===== src/rtl/mem_port_arbiter.sv =====
// Arbitrates one fixed-latency memory port between I-cache fills and D-cache fills/write-backs.
// A four-state FSM serialises accesses and returns each completion as a registered one-cycle done pulse.
module mem_port_arbiter #(
  parameter int ADDR_W  = 16,
  parameter int LINE_W  = 64,
  parameter int LATENCY = 4
) (
  input  logic              clk,
  input  logic              reset_n,
  input  logic              i_req,
  input  logic [ADDR_W-1:0] i_addr,
  output logic [LINE_W-1:0] i_rdata,
  output logic              i_done,
  output logic              i_busy,
  input  logic              d_req,
  input  logic              d_we,
  input  logic [ADDR_W-1:0] d_addr,
  input  logic [LINE_W-1:0] d_wdata,
  output logic [LINE_W-1:0] d_rdata,
  output logic              d_done,
  output logic              d_busy,
  output logic              mem_en,
  output logic              mem_we,
  output logic [ADDR_W-1:0] mem_addr,
  output logic [LINE_W-1:0] mem_wdata,
  input  logic [LINE_W-1:0] mem_rdata
);

  typedef enum logic [1:0] {IDLE, ACC_I, ACC_D, RESP} state_e;

  localparam logic       SIDE_I   = 1'b0;
  localparam logic       SIDE_D   = 1'b1;
  localparam logic [7:0] CNT_LOAD = 8'(LATENCY - 1);

  state_e              state_q, state_d;
  logic [7:0]          cnt_q, cnt_d;
  logic                owner_q, owner_d;
  logic                last_gnt_q, last_gnt_d;
  logic                mem_en_q, mem_en_d;
  logic                mem_we_q, mem_we_d;
  logic [ADDR_W-1:0]   mem_addr_q, mem_addr_d;
  logic [LINE_W-1:0]   mem_wdata_q, mem_wdata_d;
  logic [LINE_W-1:0]   i_rdata_q, i_rdata_d;
  logic [LINE_W-1:0]   d_rdata_q, d_rdata_d;
  logic                i_done_q, i_done_d;
  logic                d_done_q, d_done_d;

  always_ff @(posedge clk or negedge reset_n) begin
    if (!reset_n) begin
      state_q     <= IDLE;
      cnt_q       <= '0;
      owner_q     <= SIDE_I;
      last_gnt_q  <= SIDE_I;
      mem_en_q    <= 1'b0;
      mem_we_q    <= 1'b0;
      mem_addr_q  <= '0;
      mem_wdata_q <= '0;
      i_rdata_q   <= '0;
      d_rdata_q   <= '0;
      i_done_q    <= 1'b0;
      d_done_q    <= 1'b0;
    end else begin
      state_q     <= state_d;
      cnt_q       <= cnt_d;
      owner_q     <= owner_d;
      last_gnt_q  <= last_gnt_d;
      mem_en_q    <= mem_en_d;
      mem_we_q    <= mem_we_d;
      mem_addr_q  <= mem_addr_d;
      mem_wdata_q <= mem_wdata_d;
      i_rdata_q   <= i_rdata_d;
      d_rdata_q   <= d_rdata_d;
      i_done_q    <= i_done_d;
      d_done_q    <= d_done_d;
    end
  end

  always_comb begin
    state_d     = state_q;
    cnt_d       = cnt_q;
    owner_d     = owner_q;
    last_gnt_d  = last_gnt_q;
    mem_en_d    = mem_en_q;
    mem_we_d    = mem_we_q;
    mem_addr_d  = mem_addr_q;
    mem_wdata_d = mem_wdata_q;
    i_rdata_d   = i_rdata_q;
    d_rdata_d   = d_rdata_q;
    i_done_d    = 1'b0;
    d_done_d    = 1'b0;
    unique case (state_q)
      IDLE: begin
        // On a tie the side that was not served last wins, which alternates I and D.
        if (d_req && (!i_req || last_gnt_q == SIDE_I)) begin
          state_d     = ACC_D;
          cnt_d       = CNT_LOAD;
          owner_d     = SIDE_D;
          last_gnt_d  = SIDE_D;
          mem_en_d    = 1'b1;
          mem_we_d    = d_we;
          mem_addr_d  = d_addr;
          mem_wdata_d = d_wdata;
        end else if (i_req) begin
          state_d    = ACC_I;
          cnt_d      = CNT_LOAD;
          owner_d    = SIDE_I;
          last_gnt_d = SIDE_I;
          mem_en_d   = 1'b1;
          mem_we_d   = 1'b0;
          mem_addr_d = i_addr;
        end
      end
      ACC_I, ACC_D: begin
        if (cnt_q == 8'd0) begin
          state_d  = RESP;
          mem_en_d = 1'b0;
          if (state_q == ACC_I) begin
            i_rdata_d = mem_rdata;
            i_done_d  = 1'b1;
          end else begin
            if (!mem_we_q) d_rdata_d = mem_rdata;
            d_done_d = 1'b1;
          end
        end else begin
          cnt_d = cnt_q - 8'd1;
        end
      end
      RESP: state_d = IDLE;
      default: state_d = IDLE;
    endcase
  end

  assign i_busy    = i_req & ~(state_q == RESP && owner_q == SIDE_I);
  assign d_busy    = d_req & ~(state_q == RESP && owner_q == SIDE_D);
  assign i_rdata   = i_rdata_q;
  assign d_rdata   = d_rdata_q;
  assign i_done    = i_done_q;
  assign d_done    = d_done_q;
  assign mem_en    = mem_en_q;
  assign mem_we    = mem_we_q;
  assign mem_addr  = mem_addr_q;
  assign mem_wdata = mem_wdata_q;

endmodule

===== config.mk =====
export PLATFORM = asap7
export DESIGN_NAME = mem_port_arbiter
export DESIGN_NICKNAME = d
export VERILOG_FILES = /design/src/rtl/mem_port_arbiter.sv
export SDC_FILE = /design/constraint.sdc
export NUM_CORES = 1
export LEC_CHECK = 0
export BUFFER_PORTS_ARGS = -buffer_cell BUFx2_ASAP7_75t_R
export CORE_ASPECT_RATIO = 1.1
export CORE_MARGIN = 1
export CORE_UTILIZATION = 56
export CORNER = BC
export CTS_CLUSTER_DIAMETER = 25
export CTS_CLUSTER_SIZE = 24
export DETAILED_ROUTE_END_ITERATION = 16
export PLACE_DENSITY = 0.87
export SETUP_SLACK_MARGIN = 40.0
export SLEW_MARGIN = 20
export SYNTH_ARGS = -nofsm -noshare
export SYNTH_HDL_FRONTEND = slang
export SYNTH_SLANG_ARGS = --single-unit

===== constraint.sdc =====
# times in ps, capacitances in fF
create_clock -name clk -period 531 [get_ports clk]
set_clock_uncertainty 5 [all_clocks]
set_input_delay 53.1 -clock clk [delete_from_list [all_inputs] [get_ports clk]]
set_output_delay 53.1 -clock clk [all_outputs]
set_load 0.5 [all_outputs]

==> out/metrics.csv, run 1 <==
metric,value,unit
p_clk_share,35.4,%
outcome,finished clean,
syn_to_final_growth,31.96,%
clock.fmax,3.160,GHz
root_buffer,BUFx4,
worst_slack,214.6,ps
rsz0062_at_grt,false,
worstReg2RegEnd,mem_wdata[2]$_DFFE_PN0P_,
fin_crit_sh,59.59,%
cts_tree,built,
netlist.area_leader.share,56.58,%
ctsResizeCount,0,
synth_commonest_cells,"223 x DFFASRHQNx1, 220 x INVx1, 147 x OA21x2, 83 x OR2x2, 70 x NAND2x1",
die_h,19.13,um
holdPathEnd,mem_wdata[28]$_DFFE_PN0P_,
cp_max_fo,66,
diodes,0,
synthTopCellsByArea,"DFFASRHQNx1 57%, OA21x2 10%, INVx1 6.4%",
reg2reg_from,last_gnt_q$_DFFE_PN0P_,
synthCells,1004,
totalWireLength,3.555,mm
yosys.area.top_type,DFFASRHQNx1,
grt_pass1_vias,10990,
intPower,0.5816,mW
fin_crit,316.4,ps
clkLatencyLatePin,68,ps
routedWlPerCell,1.943,um
synth-main-ff-cell,DFFASRHQNx1,
reg2reg_slack,215,ps
switchingPower,0.2619,mW
combinationalPowerShare,14.8,%
final_nets,1869,
cp_data_required_time,578,ps
syn_area_per_cell,0.1488,um2
synth.most_common_cell,DFFASRHQNx1,
route.detailed.drc,0,
drt_pass1_iterations,5,
maxSlewViolCount,0,
maxCapViolations,0,
swShare,31.05,%
clock_path_buffers,3,
overflow,0,
path_class,reg2reg,
synth-seq-cells,223,
cp.arrival,364,ps
async_flop_share,100.0,%
hp-start,d_wdata[28],
hpwl,2.501,mm
tightest_slew,241.2,ps
yosysWarningCount,1,
detail-route-antenna-nets,0,
startpoint_type,flop,
h-tree-depth,1,
via_count,11520,
start_util,56.67,%
port_buffers,378,
worstHoldPathCells,3,
cts_buffers,13,
synth.distinct_cells,28,
clock-sinks,223,
synth_area,149.4,um2
peakVddDrop,0.002902,V
drive_above_1_share,49.65,%
p_leak,104.1,nW
core,263.6,um2
dieArea,336.2,um2
clk_pin_slew,23,ps
grt_max_degree,112,
synth.yosys.seq_area_share,56.58,%
grt_pass1_wl,5.534,mm
routed_via_density,6.294,
end_kind,flop,
fill_cells,1118,
maxSlewHeadroom,24.62,%
finalSetupViolations,0,
dr.first_iter.drc_count,264,
rows,63,
reg2reg_depth,4,
hold_class,in2reg,
gp_congestion,0.5760,
p_per_area,4279,nW/um2
tns,0,ps
hold_violations,0,
post-place-ws,227.6,ps
p_seq_share,49.8,%
fp.dieW,17.57,um
io_pins,379,
track_usage,12.54,%
-- stage by stage --
step	cell area [um2]	hold WS [ps]	utilization (%)	total power [mW]	std cells
CTS	197.1	0.3459	74.76	0.8433	1829
floorplan	159.1	31.20	-	0.4751	1226
finish	197.2	3.389	74.79	0.8436	1830
global route	197.2	0.4807	74.79	0.8667	1830
detailed placement	185.3	34.15	70.30	0.5336	1685
global placement	185.3	32.80	70.30	0.5327	1685
-- placed cells by master (no fill, tap or decap), drive strengths merged --
cell,instances
AND5,2
OA22,2
AND2,4
AND3,6
DFFASRHQN,223
NAND2,70
BUF,529
XNOR2,1
OAI22,1
OR2,83
TIEHI,223
OAI21,5
AO211,2
NOR2,65
AOI22,1
OA211,17
OA21,147
AOI21,5
INV,222
XOR2,1
AO21,89
AND4,3
OR3,3
-- cell type report --
cell class	count	area, um2	share of cell area, %
tie	223	9.754	4.947
inverter	220	9.623	4.881
timing repair buffer	516	38.00	19.27
sequential	223	84.53	42.88
multi-input combinational	507	49.22	24.97
tap	126	3.674	1.864
clock buffer	13	2.056	1.043
clock inverter	2	0.2916	0.1479
-- state kept, by name (all words and copies together), names as in the netlist --
name        count
cnt_q           8
d_done          1
d_rdata        64
i_done          1
i_rdata        64
last_gnt_q      1
mem_addr       16
mem_en          1
mem_wdata      64
mem_we          1
state_q         2
-- layer usage --
layer	wire length, um	global-route usage (%)	part of all wire, %
M2	1096	27.71	31
M6	0	0	0
M4	586	5.337	16
M5	201	4.056	5.7
M7	0	0	0
M3	1671	25.01	47
-- critical path: stages, from the launching register on --
cell and delay, ps:
DFFASRHQNx1 83, INVx1 27, AO211x2 66, BUFx6f 37
OA21x2 32
-- logic make-up (layout without fill, tap and decap cells) --
logic type | after synthesis | count (layout) | share of synthesized area, %
buf+inv | 273 | 751 | 10.44
compound gates | 269 | 269 | 18.61
simple gates | 236 | 236 | 14.12
flops | 223 | 223 | 56.58
xor+xnor | 2 | 2 | 0.2147
other cells | 1 | 223 | 0.02928
-- power by group through the flow --
stage                     registers [mW]  clock network (mW)  logic [mW]
after detailed placement           0.432                   0       0.101
after global routing               0.420               0.315       0.131
after global placement             0.432                   0       0.100
after CTS                          0.420               0.300       0.123
final                              0.420               0.298       0.125
after floorplan                    0.431                   0      0.0440
-- how the worst max path moves through the flow --
stage	slack [ps]	to	startpoint
after global placement	232	i_rdata[39]$_DFFE_PN0P_	cnt_q[0]$_DFFE_PN0P_
after CTS	224	i_rdata[36]$_DFFE_PN0P_	cnt_q[0]$_DFFE_PN0P_
after floorplan	322	d_rdata[10]$_DFFE_PN0P_	cnt_q[0]$_DFFE_PN0P_
final	215	mem_wdata[2]$_DFFE_PN0P_	last_gnt_q$_DFFE_PN0P_
after global routing	210	i_rdata[36]$_DFFE_PN0P_	cnt_q[0]$_DFFE_PN0P_
after detailed placement	228	i_rdata[39]$_DFFE_PN0P_	cnt_q[0]$_DFFE_PN0P_
-- repair_timing --
action	CTS	global route
endpoints found under the hold margin	193	1
setup buffers	0	0
setup endpoints to repair	0	0
hold buffers	129	1
Note: power is estimated with default switching activity, not from simulation.
==> run 2, diff against run 1 <==
CORE_UTILIZATION = 52   (was 56)
PLACE_DENSITY = 0.82   (was 0.87)
clock period = 320 ps   (was 531 ps; I/O delays follow)
==> out/metrics.csv, run 2 (same netlist as run 1, synthesis figures left out) <==
metric,value,unit,change
clock_path_buffers,3,,unchanged
hold_class,in2reg,,
critical-path-top-delay-family,simple AND/OR/NAND/NOR gates,,
h-tree-depth,1,,unchanged
p_seq_share,46.5,%,-3.3 points
port_buffers,378,,unchanged
swShare,31.67,%,+0.62 points
routedWlPerCell,2.125,um,+9.4%
grt_pass1_wl,6.460,mm,+17%
worstReg2RegEnd,d_rdata[19]$_DFFE_PN0P_,,
p_leak,124.5,nW,+20%
reg2reg_from,cnt_q[0]$_DFFE_PN0P_,,
final_cells,2203,,+20%
cp_num_cells,6,,+2
clock.fmax,3.650,GHz,+15%
clk_pin_slew,30,ps,+7 ps
rows,65,,+3.2%
cp.arrival,323,ps,-40 ps
postCtsSetupBuffers,0,,unchanged
cts_tree,built,,
reg2reg_depth,6,,+2
maxCapViolations,0,,unchanged
final_common_cell,BUFx2,,
detail-route-antenna-nets,0,,unchanged
dr_wl_m4,797,um,+36%
via_count,13930,,+21%
dr.first_iter.drc_count,286,,+8.3%
final_cell_mix,"865 x BUFx2, 223 x DFFASRHQNx1, 223 x TIEHIx1",,
intPower,1.024,mW,+76%
wirelength_m2,1.289,mm,+18%
routed_via_density,6.323,,+0.46%
hold_violations,0,,unchanged
drive_above_1_share,58.66,%,+9.0 points
syn_to_final_growth,50.40,%,
start_util,52.90,%,-3.8 points
crit_path_cell_trace,AND4x2 -> AND5x2 -> BUFx6f -> OR2x2 -> OA21x2 -> BUFx2,,
gp_congestion,0.5694,,-1.1%
cp_data_required_time,369,ps,-209 ps
finalSetupViolations,0,,unchanged
maxSlewViolCount,0,,unchanged
dieArea,359.2,um2,+6.8%
cts_buffers,13,,unchanged
dp.cells,1700,,+0.89%
fp.dieW,18.16,um,+3.3%
core,282.4,um2,+7.1%
maxSlewHeadroom,40.25,%,+16 points
clock-sinks,223,,unchanged
critPathCapture,d_rdata[19]$_DFFE_PN0P_,,
tns,0,ps,unchanged
final_nets,2238,,+20%
drt_pass1_iterations,4,,-1
fin_crit_sh,85.63,%,+26 points
path_class,reg2reg,,
root_buffer,BUFx4,,
hpwl,2.603,mm,+4.1%
p_clk_share,33.6,%,-1.8 points
clkLatencyLatePin,68,ps,about the same
fill_cells,972,,-13%
cp_slowest_cell,DFFASRHQNx1,,
route.detailed.drc,0,,unchanged
startpoint_type,flop,,
outcome,finished clean,,
grt_max_degree,52,,-54%
peakVddDrop,0.004361,V,+50%
totalWireLength,4.681,mm,+32%
grt_pass1_vias,12490,,+14%
cp_slowest_stage_delay,59,ps,-24 ps
io_pins,379,,unchanged
p_per_area,6674,nW/um2,+56%
reg2reg_slack,46,ps,-169 ps
tightest_slew,191.2,ps,-50.00 ps
overflow,0,,unchanged
m3_length,2.398,mm,+44%
die_h,19.78,um,+3.4%
cp-startpoint,cnt_q[0]$_DFFE_PN0P_,,
power.total,1.499,mW,+78%
cp_max_fo,31,,-53%
combinationalPowerShare,19.9,%,+5.1 points
rsz0062_at_grt,false,,
fin_crit,274.0,ps,-42.42 ps
worst-path-buf-inv,2,,unchanged
diodes,0,,unchanged
track_usage,14.00,%,+1.5 points
end_kind,flop,,
switchingPower,0.4749,mW,+81%
-- run 2: layout make-up --
cell class,instances,area [um2],area share (%)
clock inverter,2,0.2916,0.1298
sequential,223,84.53,37.62
inverter,220,9.623,4.283
timing repair buffer,885,65.41,29.11
tap,130,3.791,1.687
clock buffer,13,2.056,0.9149
multi-input combinational,507,49.24,21.91
tie,223,9.754,4.341
-- run 2: worst min-delay path by stage --
stage,from,to,slack [ps],cells after the start
finish,d_wdata[12],mem_wdata[12]$_DFFE_PN0P_,2,5
floorplan,reset_n,cnt_q[0]$_DFFE_PN0P_,10,0
detailed placement,cnt_q[3]$_DFFE_PN0P_,cnt_q[3]$_DFFE_PN0P_,34,1
global placement,cnt_q[3]$_DFFE_PN0P_,cnt_q[3]$_DFFE_PN0P_,33,1
global route,d_we,mem_we$_DFFE_PN0P_,1,6
CTS,d_wdata[22],mem_wdata[22]$_DFFE_PN0P_,-28,2
-- run 2: power by group through the flow --
stage	logic (mW)	registers (mW)	clock network, mW
4_1_cts	0.250	0.697	0.499
6_report	0.298	0.698	0.504
5_1_grt	0.308	0.698	0.526
2_1_floorplan	0.0730	0.715	0
3_5_place_dp	0.169	0.717	0
3_3_place_gp	0.168	0.717	0
-- run 2: through the flow --
step,hold WS [ps],util [%],cell area [um2],setup WS (ps)
finish,2.396,79.56,224.7,45.99
global route,1.067,79.56,224.7,44.67
CTS,-28.02,75.84,214.2,49.43
detailed placement,34.17,66.13,186.8,64.93
global placement,33.08,66.13,186.8,68.13
floorplan,10.10,-,159.1,110.5
-- run 2: per-layer routing --
layer	up-vias	track usage [%]	part of all wire, %
M1	4964	-	-
M2	7232	29.88	28
M3	1523	29.91	51
M4	210	5.406	17
M5	0	3.373	4.2
M6	0	0	0
M7	-	0	0
-- run 2: tightest hold or removal path: cells and delay by family --
kind	cells	cell delay (ps)
AO/OA/AOI/OAI	1	16
buffers and inverters	4	47
-- run 2: timing repair --
action	in CTS	in global routing
endpoints found under the hold margin	261	84
gates resized for setup	0	1
setup endpoints to repair	0	5
hold buffers	344	144
==> run 3, diff against run 2 <==
ABC_AREA = 1   (was unset)
CORE_UTILIZATION = 53   (was 52)
clock period = 300 ps   (was 320 ps; I/O delays follow)
==> out/metrics.csv, run 3 <==
metric,value,unit,change
cp_data_required_time,356,ps,-13 ps
syn_area_per_cell,0.1444,um2,-3.0%
outcome,finished clean,,
drt_pass1_iterations,4,,unchanged
root_buffer,BUFx4,,
gp_congestion,0.5803,,+1.9%
finalSetupViolations,0,,unchanged
io_pins,379,,unchanged
clkLatencyLatePin,66,ps,-2 ps
worstReg2RegEnd,i_rdata[51]$_DFFE_PN0P_,,
synth_commonest_cells,"290 x INVx1, 270 x OAI21x1, 223 x DFFASRHQNx1, 76 x NOR2x1, 69 x AO21x1",,
p_clk_share,8.7,%,-25 points
cts_buffers,13,,unchanged
synth.distinct_cells,21,,-25%
routedWlPerCell,2.111,um,-0.63%
rows,66,,+1.5%
clk_pin_slew,27,ps,-3 ps
final_common_cell,BUFx2,,
p_seq_share,36.5,%,-10 points
detail-route-antenna-nets,0,,unchanged
grt_max_degree,83,,+60%
dr.first_iter.drc_count,318,,+11%
via_count,14510,,+4.1%
h-tree-depth,1,,unchanged
swShare,40.41,%,+8.7 points
maxCapViolations,0,,unchanged
switchingPower,2.482,mW,+420%
yosys.area.top_type,DFFASRHQNx1,,
start_util,53.73,%,+0.83 points
hold_class,in2reg,,
synth.most_common_cell,INVx1,,
grt_pass1_vias,13190,,+5.6%
dieArea,368.4,um2,+2.6%
final_cell_mix,"867 x BUFx2, 289 x INVx1, 270 x OAI21x1",,
synth.yosys.seq_area_share,53.96,%,-2.6 points
syn_to_final_growth,49.70,%,
routed_via_density,6.338,,+0.24%
cp-startpoint,state_q[0]$_DFFE_PN0P_,,
clock_path_buffers,3,,unchanged
fin_crit,263.0,ps,-11.04 ps
cp_max_fo,45,,+45%
cp.arrival,319,ps,-4 ps
synth_area,156.7,um2,+4.9%
yosysWarningCount,1,,unchanged
maxSlewViolCount,0,,unchanged
place_area,195.9,um2,+4.9%
rsz0062_at_grt,false,,
end_kind,flop,,
cts_tree,built,,
overflow,0,,unchanged
fill_cells,1079,,+11%
p_leak,102.7,nW,-17%
reg2reg_depth,6,,unchanged
synthTopCellsByArea,"DFFASRHQNx1 54%, OAI21x1 20%, INVx1 8.1%",,
diodes,0,,unchanged
route.detailed.drc,0,,unchanged
final_nets,2323,,+3.8%
intPower,3.660,mW,+260%
port_buffers,378,,unchanged
synthCells,1085,,+8.1%
path_class,reg2reg,,
totalWireLength,4.833,mm,+3.2%
clock.fmax,3.803,GHz,+4.2%
tightest_slew,172.6,ps,-18.58 ps
combinationalPowerShare,54.8,%,+35 points
synth-main-ff-cell,DFFASRHQNx1,,
tns,0,ps,unchanged
reg2reg_slack,37,ps,-9 ps
core,291.6,um2,+3.2%
hold_violations,0,,unchanged
peakVddDrop,0.01775,V,+310%
synth-seq-cells,223,,unchanged
netlist.area_leader.share,53.96,%,-2.6 points
hpwl,2.857,mm,+9.8%
p_per_area,26190,nW/um2,+290%
reg2reg_from,state_q[0]$_DFFE_PN0P_,,
fp.dieW,18.39,um,+1.3%
die_h,20.03,um,+1.3%
clock-sinks,223,,unchanged
final_cell_area,234.5,um2,+4.4%
ctsResizeCount,0,,unchanged
maxSlewHeadroom,46.05,%,+5.8 points
critPathCapture,i_rdata[51]$_DFFE_PN0P_,,
fin_crit_sh,87.66,%,+2.0 points
grt_pass1_wl,6.777,mm,+4.9%
startpoint_type,flop,,
async_flop_share,100.0,%,unchanged
track_usage,14.07,%,+0.067 points
drive_above_1_share,43.25,%,-15 points
==> run 3: power groups by stage <==
| stage | Combinational [mW] | Sequential (mW) | Clock, mW |
|---|---|---|---|
| after floorplan | 1.96 | 2.22 | 0 |
| after global placement | 2.79 | 2.24 | 0 |
| after detailed placement | 2.82 | 2.25 | 0 |
| after CTS | 3.21 | 2.22 | 0.533 |
| after global routing | 3.49 | 2.26 | 0.560 |
| final | 3.36 | 2.24 | 0.534 |
==> run 3: worst min-delay path by stage <==
stage / cells past startpoint / startpoint / end / slack, ps
after detailed placement: 1 / mem_en$_DFFE_PN0P_ / mem_en$_DFFE_PN0P_ / 34
after CTS: 3 / d_addr[4] / mem_addr[4]$_DFFE_PN0P_ / -30
final: 6 / mem_rdata[30] / i_rdata[30]$_DFFE_PN0P_ / 2
after global placement: 1 / mem_en$_DFFE_PN0P_ / mem_en$_DFFE_PN0P_ / 33
after floorplan: 0 / reset_n / cnt_q[0]$_DFFE_PN0P_ / 8
after global routing: 6 / mem_rdata[10] / d_rdata[10]$_DFFE_PN0P_ / 0.9
==> run 3: metal layers <==
layer  global-route usage [%]  wire (um)  vias up
M7                          0          0        -
M6                          0          0        0
M4                      3.390        576      332
M2                      27.72       1249     7573
M5                      5.974        342        0
M1                          -          -     5217
M3                      31.41       2665     1385
==> run 3: critical path, cell delays in order, from the launching register on <==
cell and delay, ps:
DFFASRHQNx1 60, INVx2 18, NAND2x2 13, BUFx6f 25, BUFx16f 27, OAI21x1 36
OAI21x1 13
==> run 3: stage by stage <==
step                      power, mW  setup WS (ps)  hold WS (ps)  util [%]  std cells
after floorplan               4.184          97.81         8.097         -       1307
after global placement        5.033          36.64         33.32     67.19       1782
after detailed placement      5.078          34.22         34.21     67.19       1782
after CTS                     5.965          50.61        -29.86     77.07       2158
after global routing          6.315          42.98        0.9127     80.43       2289
final                         6.142          37.03         2.328     80.43       2289
==> run 3: kinds of logic (layout without fill, tap and decap cells) <==
kind of cell           count (synthesis)  in the layout  share of synthesized area [%]
AND/OR/NAND/NOR                      125            125                          7.324
buffers and inverters                356           1206                          11.39
AO/OA/AOI/OAI                        380            380                          27.30
other                                  1            223                        0.02792
flip-flops                           223            223                          53.96
==> run 3: timing repair <==
| item | CTS | global route |
|---|---|---|
| setup buffers | 2 | 0 |
| endpoints found under the hold margin | 268 | 135 |
| endpoints found under the setup margin | 6 | 0 |
| hold buffers | 360 | 130 |
==> run 3: area by class of cell <==
type                       count  area, um2  share of cell area [%]
tie                          223      9.754                   4.159
tap                          132      3.849                   1.641
timing repair buffer         898      66.81                   28.49
sequential                   223      84.53                   36.05
clock inverter                 1     0.2187                 0.09325
inverter                     294      12.93                   5.514
clock buffer                  13      2.056                  0.8766
multi-input combinational    505      54.37                   23.18
